--- src/rtl/alu_arbiter_pkg.sv ---
// Shared types and constants for the two-requester ALU arbiter.
// Holds the FSM state encoding and the ALU control code map.
package alu_arbiter_pkg;

    typedef enum logic [1:0] {
        ST_IDLE = 2'd0,
        ST_EXEC = 2'd1,
        ST_RESP = 2'd2
    } state_t;

    localparam logic [3:0] CTRL_ADD  = 4'h0;
    localparam logic [3:0] CTRL_SUB  = 4'h1;
    localparam logic [3:0] CTRL_AND  = 4'h2;
    localparam logic [3:0] CTRL_OR   = 4'h3;
    localparam logic [3:0] CTRL_SLL  = 4'h4;
    localparam logic [3:0] CTRL_SRL  = 4'h5;
    localparam logic [3:0] CTRL_SRA  = 4'h6;
    localparam logic [3:0] CTRL_SLT  = 4'h7;
    localparam logic [3:0] CTRL_SLTU = 4'h8;
    localparam logic [3:0] CTRL_XOR  = 4'h9;
    localparam logic [3:0] CTRL_MAX  = 4'h9;

    function automatic logic ctrl_legal(input logic [3:0] ctrl);
        return ctrl <= CTRL_MAX;
    endfunction

endpackage

--- src/rtl/alu_arbiter_if.sv ---
// Requester/response bus of the ALU arbiter. Every channel is valid/ready:
// a transfer happens on a rising edge where both valid and ready are high.
interface alu_arbiter_if #(parameter int DATA_WIDTH = 32);
    import alu_arbiter_pkg::*;

    logic                  req0_valid;
    logic                  req0_ready;
    logic [DATA_WIDTH-1:0] req0_op1;
    logic [DATA_WIDTH-1:0] req0_op2;
    logic [3:0]            req0_ctrl;
    logic                  req1_valid;
    logic                  req1_ready;
    logic [DATA_WIDTH-1:0] req1_op1;
    logic [DATA_WIDTH-1:0] req1_op2;
    logic [3:0]            req1_ctrl;
    logic                  rsp_valid;
    logic                  rsp_ready;
    logic                  rsp_id;
    logic [DATA_WIDTH-1:0] rsp_result;
    logic                  rsp_eq;
    logic                  rsp_err;
    logic                  busy;
    state_t                dbg_state;

    modport master (
        output req0_valid, req0_op1, req0_op2, req0_ctrl,
        output req1_valid, req1_op1, req1_op2, req1_ctrl,
        output rsp_ready,
        input  req0_ready, req1_ready,
        input  rsp_valid, rsp_id, rsp_result, rsp_eq, rsp_err, busy, dbg_state
    );

    modport slave (
        input  req0_valid, req0_op1, req0_op2, req0_ctrl,
        input  req1_valid, req1_op1, req1_op2, req1_ctrl,
        input  rsp_ready,
        output req0_ready, req1_ready,
        output rsp_valid, rsp_id, rsp_result, rsp_eq, rsp_err, busy, dbg_state
    );

endinterface

--- src/rtl/alu_arbiter_alu_core.sv ---
// Combinational ALU shared by both requesters. Illegal control codes
// force a zero result and a cleared eq flag.
module alu_core
    import alu_arbiter_pkg::*;
#(
    parameter int DATA_WIDTH = 32
) (
    input  logic [DATA_WIDTH-1:0] op1,
    input  logic [DATA_WIDTH-1:0] op2,
    input  logic [3:0]            ctrl,
    output logic [DATA_WIDTH-1:0] result,
    output logic                  eq,
    output logic                  err
);

    localparam int SW = $clog2(DATA_WIDTH);

    logic [SW-1:0] shamt;

    assign shamt = op2[SW-1:0];

    always_comb begin
        result = '0;
        unique case (ctrl)
            CTRL_ADD:  result = op1 + op2;
            CTRL_SUB:  result = op1 - op2;
            CTRL_AND:  result = op1 & op2;
            CTRL_OR:   result = op1 | op2;
            CTRL_SLL:  result = op1 << shamt;
            CTRL_SRL:  result = op1 >> shamt;
            CTRL_SRA:  result = DATA_WIDTH'($signed(op1) >>> shamt);
            CTRL_SLT:  result = {{(DATA_WIDTH-1){1'b0}}, $signed(op1) < $signed(op2)};
            CTRL_SLTU: result = {{(DATA_WIDTH-1){1'b0}}, op1 < op2};
            CTRL_XOR:  result = op1 ^ op2;
            default:   result = '0;
        endcase
    end

    assign err = !ctrl_legal(ctrl);
    assign eq  = !err && (op1 == op2);

endmodule

--- src/rtl/alu_arbiter.sv ---
// Two-requester round-robin front end for a single shared ALU.
// One operation in flight: IDLE accepts, EXEC computes, RESP holds the result.
module alu_arbiter
    import alu_arbiter_pkg::*;
#(
    parameter int DATA_WIDTH = 32
) (
    input logic         clk,
    input logic         rst_n,
    alu_arbiter_if.slave bus
);

    state_t                state, state_nxt;
    logic                  prio;
    logic                  grant_id;
    logic                  any_valid;
    logic                  hs;
    logic                  lat_id;
    logic [DATA_WIDTH-1:0] lat_op1, lat_op2;
    logic [3:0]            lat_ctrl;
    logic [DATA_WIDTH-1:0] alu_result;
    logic                  alu_eq, alu_err;
    logic                  rsp_id_q, rsp_eq_q, rsp_err_q;
    logic [DATA_WIDTH-1:0] rsp_result_q;
    logic                  ready0, ready1, rsp_valid_c, busy_c;

    // Contention goes to prio; a lone requester is granted regardless of prio.
    assign any_valid = bus.req0_valid | bus.req1_valid;
    assign grant_id  = (bus.req0_valid & bus.req1_valid) ? prio : bus.req1_valid;
    assign hs        = (state == ST_IDLE) & any_valid;

    always_ff @(posedge clk or negedge rst_n) begin
        if (!rst_n) state <= ST_IDLE;
        else        state <= state_nxt;
    end

    always_comb begin
        state_nxt = state;
        unique case (state)
            ST_IDLE: if (any_valid) state_nxt = ST_EXEC;
            ST_EXEC: state_nxt = ST_RESP;
            ST_RESP: if (bus.rsp_ready) state_nxt = ST_IDLE;
            default: state_nxt = ST_IDLE;
        endcase
    end

    always_comb begin
        ready0      = 1'b0;
        ready1      = 1'b0;
        rsp_valid_c = 1'b0;
        busy_c      = (state != ST_IDLE);
        if (state == ST_IDLE) begin
            ready0 = bus.req0_valid & ~grant_id;
            ready1 = bus.req1_valid &  grant_id;
        end
        if (state == ST_RESP) rsp_valid_c = 1'b1;
    end

    always_ff @(posedge clk or negedge rst_n) begin
        if (!rst_n) begin
            prio         <= 1'b0;
            lat_id       <= 1'b0;
            lat_op1      <= '0;
            lat_op2      <= '0;
            lat_ctrl     <= '0;
            rsp_id_q     <= 1'b0;
            rsp_result_q <= '0;
            rsp_eq_q     <= 1'b0;
            rsp_err_q    <= 1'b0;
        end else begin
            if (hs) begin
                lat_id   <= grant_id;
                lat_op1  <= grant_id ? bus.req1_op1  : bus.req0_op1;
                lat_op2  <= grant_id ? bus.req1_op2  : bus.req0_op2;
                lat_ctrl <= grant_id ? bus.req1_ctrl : bus.req0_ctrl;
                prio     <= ~grant_id;
            end
            // Response registers only move at the end of EXEC, so they stay frozen in RESP.
            if (state == ST_EXEC) begin
                rsp_id_q     <= lat_id;
                rsp_result_q <= alu_result;
                rsp_eq_q     <= alu_eq;
                rsp_err_q    <= alu_err;
            end
        end
    end

    alu_core #(.DATA_WIDTH(DATA_WIDTH)) u_alu_core (
        .op1    (lat_op1),
        .op2    (lat_op2),
        .ctrl   (lat_ctrl),
        .result (alu_result),
        .eq     (alu_eq),
        .err    (alu_err)
    );

    assign bus.req0_ready = ready0;
    assign bus.req1_ready = ready1;
    assign bus.rsp_valid  = rsp_valid_c;
    assign bus.rsp_id     = rsp_id_q;
    assign bus.rsp_result = rsp_result_q;
    assign bus.rsp_eq     = rsp_eq_q;
    assign bus.rsp_err    = rsp_err_q;
    assign bus.busy       = busy_c;
    assign bus.dbg_state  = state;

endmodule

--- src/flat_wrapper.sv ---
// flat-port wrapper written by rule: the top's interface ports become plain ports
module alu_arbiter_flat import alu_arbiter_pkg::*;
#(
    parameter int DATA_WIDTH = 32
)
  (clk, rst_n, bus_req0_valid, bus_req0_op1, bus_req0_op2, bus_req0_ctrl, bus_req1_valid, bus_req1_op1, bus_req1_op2, bus_req1_ctrl, bus_rsp_ready, bus_req0_ready, bus_req1_ready, bus_rsp_valid, bus_rsp_id, bus_rsp_result, bus_rsp_eq, bus_rsp_err, bus_busy, bus_dbg_state);
  alu_arbiter_if #(.DATA_WIDTH(DATA_WIDTH)) bus_i ();
  input logic clk;
  input logic rst_n;
  input wire logic [$bits(bus_i.req0_valid)-1:0] bus_req0_valid;
  input wire logic [$bits(bus_i.req0_op1)-1:0] bus_req0_op1;
  input wire logic [$bits(bus_i.req0_op2)-1:0] bus_req0_op2;
  input wire logic [$bits(bus_i.req0_ctrl)-1:0] bus_req0_ctrl;
  input wire logic [$bits(bus_i.req1_valid)-1:0] bus_req1_valid;
  input wire logic [$bits(bus_i.req1_op1)-1:0] bus_req1_op1;
  input wire logic [$bits(bus_i.req1_op2)-1:0] bus_req1_op2;
  input wire logic [$bits(bus_i.req1_ctrl)-1:0] bus_req1_ctrl;
  input wire logic [$bits(bus_i.rsp_ready)-1:0] bus_rsp_ready;
  output wire logic [$bits(bus_i.req0_ready)-1:0] bus_req0_ready;
  output wire logic [$bits(bus_i.req1_ready)-1:0] bus_req1_ready;
  output wire logic [$bits(bus_i.rsp_valid)-1:0] bus_rsp_valid;
  output wire logic [$bits(bus_i.rsp_id)-1:0] bus_rsp_id;
  output wire logic [$bits(bus_i.rsp_result)-1:0] bus_rsp_result;
  output wire logic [$bits(bus_i.rsp_eq)-1:0] bus_rsp_eq;
  output wire logic [$bits(bus_i.rsp_err)-1:0] bus_rsp_err;
  output wire logic [$bits(bus_i.busy)-1:0] bus_busy;
  output wire logic [$bits(bus_i.dbg_state)-1:0] bus_dbg_state;
  assign bus_i.req0_valid = bus_req0_valid;
  assign bus_i.req0_op1 = bus_req0_op1;
  assign bus_i.req0_op2 = bus_req0_op2;
  assign bus_i.req0_ctrl = bus_req0_ctrl;
  assign bus_i.req1_valid = bus_req1_valid;
  assign bus_i.req1_op1 = bus_req1_op1;
  assign bus_i.req1_op2 = bus_req1_op2;
  assign bus_i.req1_ctrl = bus_req1_ctrl;
  assign bus_i.rsp_ready = bus_rsp_ready;
  assign bus_req0_ready = bus_i.req0_ready;
  assign bus_req1_ready = bus_i.req1_ready;
  assign bus_rsp_valid = bus_i.rsp_valid;
  assign bus_rsp_id = bus_i.rsp_id;
  assign bus_rsp_result = bus_i.rsp_result;
  assign bus_rsp_eq = bus_i.rsp_eq;
  assign bus_rsp_err = bus_i.rsp_err;
  assign bus_busy = bus_i.busy;
  assign bus_dbg_state = bus_i.dbg_state;
  alu_arbiter #(.DATA_WIDTH(DATA_WIDTH)) u_core (.clk(clk), .rst_n(rst_n), .bus(bus_i));
endmodule
--- config.mk ---
export PLATFORM = ihp-sg13g2
export DESIGN_NAME = alu_arbiter_flat
export DESIGN_NICKNAME = d
export VERILOG_FILES = /design/src/rtl/alu_arbiter_pkg.sv /design/src/rtl/alu_arbiter_if.sv /design/src/rtl/alu_arbiter_alu_core.sv /design/src/rtl/alu_arbiter.sv /design/src/flat_wrapper.sv
export SDC_FILE = /design/constraint.sdc
export NUM_CORES = 1
export LEC_CHECK = 0
export BUFFER_PORTS_ARGS = -buffer_cell sg13g2_buf_2
export CORE_ASPECT_RATIO = 0.7
export CORE_MARGIN = 18
export CORE_UTILIZATION = 40
export CTS_CLUSTER_SIZE = 8
export DETAILED_ROUTE_END_ITERATION = 8
export GPL_ROUTABILITY_DRIVEN = 0
export PLACE_DENSITY = 0.63
export REMOVE_ABC_BUFFERS = 1
export SLEW_MARGIN = 20
export SYNTH_ARGS = -nofsm -noshare
export SYNTH_HDL_FRONTEND = slang
export SYNTH_SLANG_ARGS = --single-unit
--- constraint.sdc ---
create_clock -name clk -period 2.9 [get_ports clk]
set_input_delay 0.58 -clock clk [delete_from_list [all_inputs] [get_ports clk]]
set_output_delay 0.58 -clock clk [all_outputs]
set_load 0.01 [all_outputs]
---- Yosys cells after proc, flatten, opt, wreduce, memory -nomap -nowiden ----
Index checks and enable logic that the tools add are counted.
word-level totals
  register bits ........................... 107
  RAM bits ................................ 0
  memory bits (read-only) ................. 0
  memories ................................ 0
  bits of input ports ..................... 141
  word-level logic and storage cells ...... 58
  bits in latches ......................... 0
  output and inout port bits .............. 41
cells by class
  reductions and logical operators ........ 6
  equal/unequal tests ..................... 14
  bitwise gates (word level) .............. 9
  magnitude comparators ................... 3
  div/mod/pow operators ................... 0
  $mul .................................... 0
  multiplexer cells ....................... 11
  add/subtract/negate cells ............... 2
  shift-type cells ........................ 3
operator list
  operator                                               count
  one-hot mux 32 bit (10 select lines)                   1
  less-than comparator 32 bit                            2
  two-way mux 32 bit                                     2
  adder 32 bit                                           1
  AND 32 bit                                             1
  equality test 32 bit                                   1
  OR 32 bit                                              1
  left shift 32 x 5 -> 32 bit                            1
  >> shifter 32 x 5 -> 32 bit                            1
  >>> shifter 32 x 5 -> 32 bit                           1
  subtractor 32 bit                                      1
  XOR 32 bit                                             1
  equality test 4 x 3 -> 1 bit, second input constant    4
  equality test 4 x 2 -> 1 bit, second input constant    2
  equality test 4 bit, second input constant             2
  one-hot mux 2 bit (3 select lines)                     1
  AND 1 bit                                              4
  equality test 4 x 1 -> 1 bit, second input constant    1
  less-or-equal comparator 4 bit, second input constant  1
  zero test 4 bit                                        1
  two-way mux 1 bit                                      4
  two-way mux 2 bit                                      2
  two-way mux 4 bit                                      1
  equality test 2 x 1 -> 1 bit, second input constant    1
  10 further kinds                                       10

---- Logic depth before layout (Yosys ltp) ----
Gate-level depths: netlist of the first run.
  word-level depth ........................ 5
  mapped depth ............................ 17
  gate-level depth less buffers ........... 11

---- Cells and area by module ----
A second synthesis of the first run with hierarchy kept.
unflattened totals
  cell total of the unflattened synthesis .. 1999
  area total of the unflattened synthesis .. 26144.9 um^2
modules (own cells, without submodules)
  module       times used  cells each  seq. area each (um^2)  area an instance (um^2)
  alu_core     1           1485        0.0                    16302.3
  alu_arbiter  1           514         5241.8                 9842.6

---- Worst setup path after synthesis of the first run ----
Ideal clock, no wire load.
  kind .................................... reg-to-reg
  start ................................... reg u_core.lat_op1[0]
  end ..................................... reg u_core.rsp_result_q[19] (netlist: u_core.bus.rsp_result[19])
  required time ........................... 2.771 ns
  clock period less this slack ............ 1.968 ns
  data arrival time ....................... 1.839 ns
  path slack .............................. 0.932 ns
  cell stages (with the launch flop) ...... 16
  library setup time ...................... 0.129 ns
  cell sequence ........................... dfrbpq_1 buf_16 nand2b_2 buf_8 o21ai_1 a221oi_1 o21ai_1 nand4_1 buf_4 a21o_1 buf_8 a221oi_1 a21o_2 a221oi_1 nor4_2 a22oi_1
on the way
  word-level cells in the longest chain between the ends .. 2
RTL lines
  what                                             RTL line                    text
  start: declaration                               alu_arbiter.sv:19           logic [DATA_WIDTH-1:0] lat_op1, lat_op2;
  start signal: assignment                         alu_arbiter.sv:73           lat_op1 <= grant_id ? bus.req1_op1 : bus.req0_op1;
  subtractor 32 bit, or another cell as far along  alu_arbiter_alu_core.sv:26  CTRL_SUB: result = op1 - op2;
  one-hot mux 32 bit (10 select lines) *           alu_arbiter_alu_core.sv:24  unique case (ctrl)
  end signal: assignment                           alu_arbiter.sv:81           rsp_result_q <= alu_result;
  end: declaration                                 alu_arbiter.sv:24           logic [DATA_WIDTH-1:0] rsp_result_q;
Mark *: on every way between the ends. The rest lies on a longest branch, timed or not.
A chain may end at the register's enable or synchronous reset.

---- Final worst setup path of the first run ----
  start ................................... reg u_core.lat_op2[1]
  end ..................................... reg u_core.rsp_result_q[11] (netlist: u_core.bus.rsp_result[11])
on the way
  word-level cells in the longest chain between the ends .. 2
RTL lines
  what                                             RTL line                    text
  start: declaration                               alu_arbiter.sv:19
  start signal: assignment                         alu_arbiter.sv:74           lat_op2 <= grant_id ? bus.req1_op2 : bus.req0_op2;
  subtractor 32 bit, or another cell as far along  alu_arbiter_alu_core.sv:26
  one-hot mux 32 bit (10 select lines) *           alu_arbiter_alu_core.sv:24
Marked as above.

==> impl_metrics.env, run 1 <==
export IMPL_postSynthCellCount=1944
export IMPL_via_per_inst=6.95
export IMPL_wl_metal2_mm=28.8
export IMPL_cts_resized=0
export IMPL_cts_buffers_inserted=17
export IMPL_fin_setup_tns_ps=0
export IMPL_drv_fanout=1
export IMPL_clkTransAtPathRegs_ps=30
export IMPL_grt_max_degree=17
export IMPL_track_usage_pct=12.3
export IMPL_path_max_fanout=8
export IMPL_multi_input_comb_area_um2=15500
export IMPL_hold_viol=0
export IMPL_fmax_mhz=405
export IMPL_seq_area_frac_synth_pct=22.6
export IMPL_synth_area_leaders="dfrbpq_1, mux2_1, o21ai_1"
export IMPL_cts_tree="done"
export IMPL_synth_warning_count=1
export IMPL_metal4_length_mm=4.12
export IMPL_status="complete, but fails checks"
export IMPL_setup_viol=0
export IMPL_coreArea_um2=57600
export IMPL_rows=53
export IMPL_fin_crit_sh_pct=85.2
export IMPL_hpwl_mm=62.2
export IMPL_nFillCells=3700
export IMPL_start_util_pct=40.3
export IMPL_cts_buffer_depth=2
export IMPL_cp_required_ps=2990
export IMPL_critPathMaxStageDelay_ps=250
export IMPL_root_buffer="buf_16"
export IMPL_cts_hold_buffers=0
export IMPL_tapCellCount=0
export IMPL_yosys_cell_types_count=35
export IMPL_cp_slowest_cell="mux2_1"
export IMPL_synth_top_cell_area_share_pct=22.6
export IMPL_cts_sinks=107
export IMPL_grt_overflow=0
export IMPL_slew_violations=0
export IMPL_first_global_vias=14600
export IMPL_worst_r2r_cell_count=13
export IMPL_crit_arrival_ps=2560
export IMPL_cts_setup_buffers=0
export IMPL_syn_to_final_growth_pct=9.17
export IMPL_path_cells="inv_1 > buf_1 > buf_1 > buf_1 > buf_1 > mux2_1 > mux2_1 > nand2_1 > a21oi_1 > nor3_1 > a21oi_1 > nor4_1 > a22oi_1"
export IMPL_dieWidth_um=324
export IMPL_critPathLaunchType="flip-flop"
export IMPL_wl_metal3_mm=39.8
export IMPL_min_period_ps=2470
export IMPL_top_layer_used="Metal5"
export IMPL_worstSkewPairLatency_ps=240
export IMPL_timing_max_cap_violations=0
export IMPL_ys_ff_latch=107
export IMPL_final_nets=2269
export IMPL_first_pass_iters=5
export IMPL_insertedDiodeCount=0
export IMPL_drive_gt1_share_pct=9.85
export IMPL_wl_mm=73.8
export IMPL_wl_per_cell_um=34.6
export IMPL_port_buffers=181
export IMPL_grt_pass1_wl_mm=107
export IMPL_path_common_cell="buf_1"
export IMPL_reg2reg_slack_ps=430
export IMPL_antenna_found_initial=0
export IMPL_synthFlopType="dfrbpq_1"
export IMPL_hold_path_class="reg2reg"
export IMPL_route_detailed_drc=0
export IMPL_min_path_cells=2
export IMPL_synth_area_um2=23200
export IMPL_relSlewSlack_pct=76.3
export IMPL_io_pins=182
export IMPL_yosysTopAreaCell="dfrbpq_1"
export IMPL_rsz0062_at_grt="false"
export IMPL_dr_first_iter_drc_count=1060
export IMPL_fin_skew_ps=17.9
export IMPL_cts_htree_levels=4
export IMPL_crit_type="reg2reg"
export IMPL_vias=14800
export IMPL_die_area_um2=76900
export IMPL_ant_nets=0
export IMPL_cp_end_kind="flip-flop"
export IMPL_die_h_um=238
export IMPL_synth_area_per_cell_um2=11.9
export IMPL_worstMarginPinSlew_ps=594
export IMPL_violations="max-fanout violations"
export IMPL_register_area_um2=5240
[layout by cell type, fill, tap and decap left out, types with 42 or more instances in the layout]
master	count
nand2_1	193
a22oi_1	102
nand2b_1	42
buf_2	188
buf_1	211
mux2_1	137
o21ai_1	218
a21oi_1	156
a21o_1	42
nor2b_1	53
nand3_1	57
dfrbpq_1	107
nor2_1	195
inv_1	109
a221oi_1	57
[synthesized netlist by cell type (7+ instances only)]
cell        n
o21ai_1   218
and3_1      9
a22oi_1   102
a21o_1     42
nand3_1    57
nor3_1     41
mux2_1    137
xor2_1     33
nor2b_1    53
dfrbpq_1  107
and4_1      7
a21oi_1   156
nand2_1   193
or2_1      19
nor2_1    195
xnor2_1    37
buf_4       9
and2_1     41
buf_2      40
nor4_1     17
inv_1     104
a221oi_1   57
nand2b_1   42
buf_1     182
nand4_1    20
[worst paths after layout]
check                                                     start                               endpoint
setup / recovery                  u_core.lat_op2[1]$_DFFE_PN0P_  u_core.bus.rsp_result[11]$_DFFE_PN0P_
min in group asynchronous                                 rst_n         u_core.lat_op2[20]$_DFFE_PN0P_
hold reg to reg            u_core.bus.rsp_result[9]$_DFFE_PN0P_   u_core.bus.rsp_result[9]$_DFFE_PN0P_
hold / removal             u_core.bus.rsp_result[9]$_DFFE_PN0P_   u_core.bus.rsp_result[9]$_DFFE_PN0P_
setup reg to reg                  u_core.lat_op2[1]$_DFFE_PN0P_  u_core.bus.rsp_result[11]$_DFFE_PN0P_
max in group asynchronous                                 rst_n    u_core.bus.dbg_state[1]$_DFFE_PN0P_
[stage by stage]
step / utilization (%) / setup WS [ps] / cells / cell area, um2 / hold WS [ps]
after floorplan: - / -121 / 1709 / 21300 / 287
after global placement: 42.6 / 531 / 2109 / 24500 / 275
after detailed placement: 42.6 / 496 / 2109 / 24500 / 282
after CTS: 44.0 / 463 / 2131 / 25300 / 289
after global routing: 44.0 / 278 / 2131 / 25300 / 308
final: 44.0 / 429 / 2131 / 25300 / 285
[registers in the layout, summed over array words and instances, names as in the netlist]
name and count:
u_core.bus.rsp_result 32, u_core.lat_op1 32, u_core.lat_op2 32, u_core.lat_ctrl 4
u_core.bus.dbg_state 2, u_core.bus.rsp_eq 1, u_core.bus.rsp_err 1, u_core.bus.rsp_id 1
u_core.lat_id 1, u_core.prio 1
[final cells by class]
| class | instances | area share [%] |
|---|---|---|
| multi-input combinational | 1498 | 61.1 |
| clock inverter | 5 | 0.107 |
| sequential | 107 | 20.7 |
| clock buffer | 17 | 3.04 |
| timing repair buffer | 400 | 12.9 |
| inverter | 104 | 2.23 |
[worst max-delay path, delay by kind of cell (launching register included)]
family / cells / cell delay (ps)
muxes: 2 / 410
AOI/OAI and AO/OA: 3 / 300
DFF: 1 / 180
buffers and inverters: 5 / 1050
and+or+nand+nor: 3 / 390
[routing by layer]
| layer | global-route usage (%) | up-vias |
|---|---|---|
| Metal4 | 0.438 | 70 |
| Metal1 | - | 7174 |
| Metal5 | 0.519 | - |
| Metal3 | 24.4 | 694 |
| Metal2 | 23.6 | 6875 |
[kinds of logic after synthesis]
family / count (synthesis) / share of synthesized area, %
and+or+nand+nor: 712 / 25.8
AOI/OAI and AO/OA: 576 / 25.3
xor gates and xnor gates: 70 / 4.38
buffers and inverters: 339 / 10.8
DFF: 107 / 22.6
muxes: 140 / 11.2
Power of run 1 is left out: the tool's default activity adds up to more than one toggle a clock period on the data nets, which glitch-free logic cannot reach.
==> run 2: changes to the inputs <==
Settings changed: ABC_AREA from default to 1.
==> run 2 against run 1 <==
Effect of this change: sequential share of layout area grew 1.7 points; fmax is essentially flat; critical endpoint is now u_core.bus.rsp_result[31]$_DFFE_PN0P_; synthesized cell count grew 0.72%; via count shrank 3.5%; the flow still finishes with violations (max-fanout violations); final cell count grew 1.9%; non-clock buffer count shrank 56; largest cell class unchanged.
==> impl_metrics.env, run 2 <==
export IMPL_status="complete, but fails checks"
export IMPL_violations="max-fanout violations"
export IMPL_wl_per_cell_um=32.3
export IMPL_yosysTopAreaCell="dfrbpq_1"
export IMPL_wl_mm=70.1
export IMPL_fin_crit_sh_pct=85.1
export IMPL_first_global_vias=14400
export IMPL_timing_final_ws_setup_ps=431
export IMPL_drv_fanout=1
export IMPL_min_delay_start="u_core.bus.rsp_result[21]$_DFFE_PN0P_"
export IMPL_seq_area_frac_synth_pct=24.4
export IMPL_cp_end_kind="flip-flop"
export IMPL_hold_viol=0
export IMPL_cts_resized=0
export IMPL_crit_type="reg2reg"
export IMPL_root_buffer="buf_8"
export IMPL_die_h_um=230
export IMPL_crit_arrival_ps=2670
export IMPL_hpwl_mm=59.2
export IMPL_fmax_mhz=405
export IMPL_route_detailed_drc=0
export IMPL_setup_viol=0
export IMPL_cts_buffers_inserted=17
export IMPL_layout_commonest_cell="nand2_1"
export IMPL_cts_buffer_depth=2
export IMPL_final_nets=2310
export IMPL_relSlewSlack_pct=76.3
export IMPL_cp_slowest_cell="dfrbpq_1"
export IMPL_ant_nets=0
export IMPL_synth_commonest_cells="nand2_1, inv_1, a21oi_1, nor2_1, o21ai_1"
export IMPL_r2r_end="u_core.bus.rsp_result[31]$_DFFE_PN0P_"
export IMPL_port_buffers=181
export IMPL_via_per_inst=6.58
export IMPL_layout_common_cells="nand2_1, inv_1, a21oi_1"
export IMPL_grt_overflow=0
export IMPL_path_common_cell="nand2_2"
export IMPL_critPathMaxStageDelay_ps=240
export IMPL_postPlaceCellArea_um2=22700
export IMPL_fin_setup_tns_ps=0
export IMPL_critPathLaunchType="flip-flop"
export IMPL_antenna_found_initial=0
export IMPL_worst_r2r_cell_count=32
export IMPL_ys_ff_latch=107
export IMPL_synth_area_um2=21500
export IMPL_fin_skew_ps=4.41
export IMPL_post_route_cell_area_um2=23400
export IMPL_worstMarginPinSlew_ps=594
export IMPL_cts_hold_buffers=0
export IMPL_first_pass_iters=5
export IMPL_synth_warning_count=1
export IMPL_min_path_cells=2
export IMPL_cts_sinks=107
export IMPL_reg2reg_slack_ps=430
export IMPL_slew_violations=0
export IMPL_timing_max_cap_violations=0
export IMPL_drive_gt1_share_pct=14.4
export IMPL_yosysMostFrequentCell="nand2_1"
export IMPL_cts_setup_buffers=0
export IMPL_track_usage_pct=12.6
export IMPL_vias=14300
export IMPL_clkTransAtPathRegs_ps=30
export IMPL_die_area_um2=71900
export IMPL_min_period_ps=2470
export IMPL_dr_first_iter_drc_count=989
export IMPL_place_ws_ps=499
export IMPL_cp_required_ps=3100
export IMPL_rsz0062_at_grt="false"
export IMPL_path_max_fanout=7
export IMPL_synth_area_per_cell_um2=11.0
export IMPL_cts_tree="done"
export IMPL_min_to="u_core.bus.rsp_result[21]$_DFFE_PN0P_"
export IMPL_hold_path_class="reg2reg"
export IMPL_insertedDiodeCount=0
export IMPL_tapCellCount=0
export IMPL_cts_htree_levels=4
export IMPL_postSynthCellCount=1958
export IMPL_yosys_cell_types_count=35
export IMPL_grt_pass1_wl_mm=102
export IMPL_grt_max_degree=17
export IMPL_coreArea_um2=53300
export IMPL_crit_start="u_core.lat_op2[2]$_DFFE_PN0P_"
export IMPL_rows=51
export IMPL_synth_top_cell_area_share_pct=24.4
export IMPL_start_util_pct=40.3
export IMPL_io_pins=182
export IMPL_synthFlopType="dfrbpq_1"
export IMPL_worstSkewPairLatency_ps=310
export IMPL_syn_to_final_growth_pct=9.12
export IMPL_synth_area_leaders="dfrbpq_1, nand2_1, a21oi_1"
export IMPL_reg2reg_from="u_core.lat_op2[2]$_DFFE_PN0P_"
export IMPL_dieWidth_um=313
export IMPL_fin_hold_ws_ps=288
==> run 2: changes by cell type after synthesis, sizes merged, moves of 25 or more <==
| cell | delta |
|---|---|
| a221oi | -25 |
| nor2b | -37 |
| inv | +183 |
| xor2 | -33 |
| nand2 | +168 |
| and2 | -37 |
| a21oi | +78 |
| xnor2 | -28 |
| nor2 | +28 |
| buf | -83 |
| mux2 | -109 |
| o21ai | -47 |
==> run 2: final cells by class <==
cell class | instances | area [um2]
inverters | 287 | 1610
multi-input cells | 1412 | 12900
flip-flops and latches | 107 | 5240
fillers | 3528 | 29900
clock inverters | 5 | 27.2
repair buffers | 344 | 2860
clock buffers | 17 | 749
==> run 2: cell families (layout without fill, tap and decap cells) <==
kind of cell,after synthesis,count (layout),synth area share (%)
AOI/OAI and AO/OA,570,570,26.2
xor gates and xnor gates,9,9,0.608
buffers and inverters,439,653,15.3
DFF,107,107,24.4
muxes,28,28,2.37
and+or+nand+nor,805,805,31.1
==> run 2: through the flow <==
step | cells | util, %
after floorplan | 1806 | -
after global placement | 2150 | 42.5
after detailed placement | 2150 | 42.5
after CTS | 2172 | 44.0
after global routing | 2172 | 44.0
final | 2172 | 44.0
==> run 2: worst max-delay path by stage <==
stage                                            end  slack (ps)  depth (start not counted)
2_1_floorplan         u_core.lat_ctrl[0]$_DFFE_PN0P_       -1160                          4
3_3_place_gp   u_core.bus.rsp_result[31]$_DFFE_PN0P_         530                         32
3_5_place_dp   u_core.bus.rsp_result[31]$_DFFE_PN0P_         500                         32
4_1_cts        u_core.bus.rsp_result[31]$_DFFE_PN0P_         480                         32
5_1_grt        u_core.bus.rsp_result[31]$_DFFE_PN0P_         230                         32
6_report       u_core.bus.rsp_result[31]$_DFFE_PN0P_         430                         32
==> run 2: layer usage <==
layer	wire length, um	share of wire, %	track usage (%)
Metal2	27600	39	24.3
Metal3	37100	53	24.5
Metal4	3620	5.2	0.413
Metal5	1760	2.5	0.910
==> run 2: worst max-delay path: cells and delay by family (launching register included) <==
| family | cells | cell delay [ps] |
|---|---|---|
| buf+inv | 2 | 230 |
| simple gates | 30 | 1900 |
| flops | 1 | 240 |
Power of run 2 is left out for the same reason.
==> run 3: changes to the inputs <==
Settings changed: PLACE_DENSITY 0.63 to default.
==> run 3 against run 2 <==
Effect of this change: the run still ends with max-fanout violations unresolved; count of clock-buffer cells in the layout is the same; via count is 1.7% higher; wire length decreased by 0.36%; first-iteration DRC count rose by 27%; hold slack improved by 1.2 ps; global-route usage is 0.11 points lower; utilization is essentially flat; cell area about the same; worst setup slack worse by 150 ps; critical path depth is 18 lower; sequential share of layout area is essentially flat; die area stayed put; critical path type unchanged.
==> impl_metrics.env, run 3 (same netlist as run 2, synthesis figures left out) <==
export IMPL_cts_resized=0
export IMPL_wl_metal2_mm=27.1
export IMPL_cts_buffer_depth=2
export IMPL_crit_family="buffers and inverters"
export IMPL_cp_depth=14
export IMPL_ant_nets=0
export IMPL_vias=14500
export IMPL_path_max_fanout=8
export IMPL_path_buf_inv=6
export IMPL_fin_crit_sh_pct=90.5
export IMPL_fin_skew_ps=5.04
export IMPL_cts_buffers_inserted=17
export IMPL_wl_metal3_mm=36.9
export IMPL_reg2reg_from="u_core.lat_op2[2]$_DFFE_PN0P_"
export IMPL_min_to="u_core.bus.rsp_result[6]$_DFFE_PN0P_"
export IMPL_cts_htree_levels=4
export IMPL_first_pass_iters=5
export IMPL_slew_violations=0
export IMPL_port_buffers=181
export IMPL_antenna_found_initial=0
export IMPL_first_global_vias=14400
export IMPL_cp_end_kind="flip-flop"
export IMPL_io_pins=182
export IMPL_cts_sinks=107
export IMPL_wl_mm=69.8
export IMPL_cts_tree="done"
export IMPL_final_nets=2307
export IMPL_top_layer_used="Metal5"
export IMPL_die_h_um=230
export IMPL_hpwl_mm=58.7
export IMPL_grt_overflow=0
export IMPL_coreArea_um2=53300
export IMPL_layout_commonest_cell="nand2_1"
export IMPL_track_usage_pct=12.5
export IMPL_grt_pass1_wl_mm=102
export IMPL_drv_fanout=1
export IMPL_path_cells="inv_1 > buf_1 > buf_1 > buf_1 > buf_1 > buf_1 > nand2_1 > nand3_1 > a21o_1 > nand3_1 > a21oi_1 > nand2_1 > a21oi_1 > a21oi_1"
export IMPL_worstSkewPairLatency_ps=310
export IMPL_rows=51
export IMPL_root_buffer="buf_8"
export IMPL_via_per_inst=6.71
export IMPL_fin_util_pct=44.0
export IMPL_hold_viol=0
export IMPL_dr_first_iter_drc_count=1260
export IMPL_insertedDiodeCount=0
export IMPL_timing_max_cap_violations=0
export IMPL_status="complete, but fails checks"
export IMPL_layout_common_cells="nand2_1, inv_1, a21oi_1"
export IMPL_cp_required_ps=3080
export IMPL_relSlewSlack_pct=80.6
export IMPL_fmax_mhz=381
export IMPL_crit_arrival_ps=2810
export IMPL_clkTransAtPathRegs_ps=30
export IMPL_critPathLaunchType="flip-flop"
export IMPL_tapCellCount=0
export IMPL_min_path_cells=2
export IMPL_rsz0062_at_grt="false"
export IMPL_min_period_ps=2620
export IMPL_die_area_um2=71900
export IMPL_wl_per_cell_um=32.2
export IMPL_drive_gt1_share_pct=14.5
export IMPL_metal4_length_mm=4.33
export IMPL_route_detailed_drc=0
export IMPL_worstMarginPinSlew_ps=487
export IMPL_cts_setup_buffers=0
export IMPL_hold_path_class="reg2reg"
export IMPL_path_common_cell="buf_1"
export IMPL_start_util_pct=40.3
export IMPL_nFillCells=3541
export IMPL_worst_r2r_cell_count=14
export IMPL_crit_type="reg2reg"
export IMPL_syn_to_final_growth_pct=9.09
export IMPL_cts_hold_buffers=0
export IMPL_setup_viol=0
export IMPL_r2r_end="u_core.bus.rsp_result[21]$_DFFE_PN0P_"
export IMPL_reg2reg_slack_ps=280
export IMPL_dieWidth_um=313
export IMPL_violations="max-fanout violations"
export IMPL_critPathMaxStageDelay_ps=270
export IMPL_grt_max_degree=17
export IMPL_min_delay_start="u_core.bus.rsp_result[6]$_DFFE_PN0P_"
export IMPL_cp_slowest_cell="dfrbpq_1"
-- run 3: metrics by stage --
stage	setup slack, ps	TNS [ps]	hold slack (ps)	cells	instance area, um2
6_report	277	0	289	2169	23400
3_3_place_gp	437	0	282	2147	22700
4_1_cts	427	0	294	2169	23400
3_5_place_dp	438	0	284	2147	22700
2_1_floorplan	-1160	-60740	282	1806	19800
5_1_grt	174	0	312	2169	23400
-- run 3: layout make-up --
type                    count  area (um2)  area share [%]
multi-input cells        1412       12900            55.2
flip-flops and latches    107        5240            22.4
repair buffers            341        2850            12.2
inverters                 287        1610            6.88
clock buffers              17         749            3.20
clock inverters             5        27.2           0.116
-- run 3: metal layers --
metal / GRT usage, % / up-vias
Metal2: 24.0 / 6689
Metal3: 24.4 / 785
Metal4: 0.650 / 91
Metal5: 0.559 / -
Metal1: - / 6980
-- run 3: how the worst max path moves through the flow --
| stage | from | end | slack, ps |
|---|---|---|---|
| global route | u_core.lat_op2[3]$_DFFE_PN0P_ | u_core.bus.rsp_result[31]$_DFFE_PN0P_ | 170 |
| finish | u_core.lat_op2[2]$_DFFE_PN0P_ | u_core.bus.rsp_result[21]$_DFFE_PN0P_ | 280 |
| detailed placement | u_core.lat_op2[3]$_DFFE_PN0P_ | u_core.bus.rsp_result[31]$_DFFE_PN0P_ | 440 |
| global placement | u_core.lat_op2[2]$_DFFE_PN0P_ | u_core.bus.rsp_result[21]$_DFFE_PN0P_ | 440 |
| floorplan | bus_req0_valid | u_core.lat_ctrl[0]$_DFFE_PN0P_ | -1160 |
| CTS | u_core.lat_op2[3]$_DFFE_PN0P_ | u_core.bus.rsp_result[31]$_DFFE_PN0P_ | 430 |
-- run 3: tightest hold or removal path, cell delays in order (launching register included) --
cell	delay [ps]
dfrbpq_1	170
inv_1	30
a21oi_1	50
Power of run 3 is left out for the same reason.
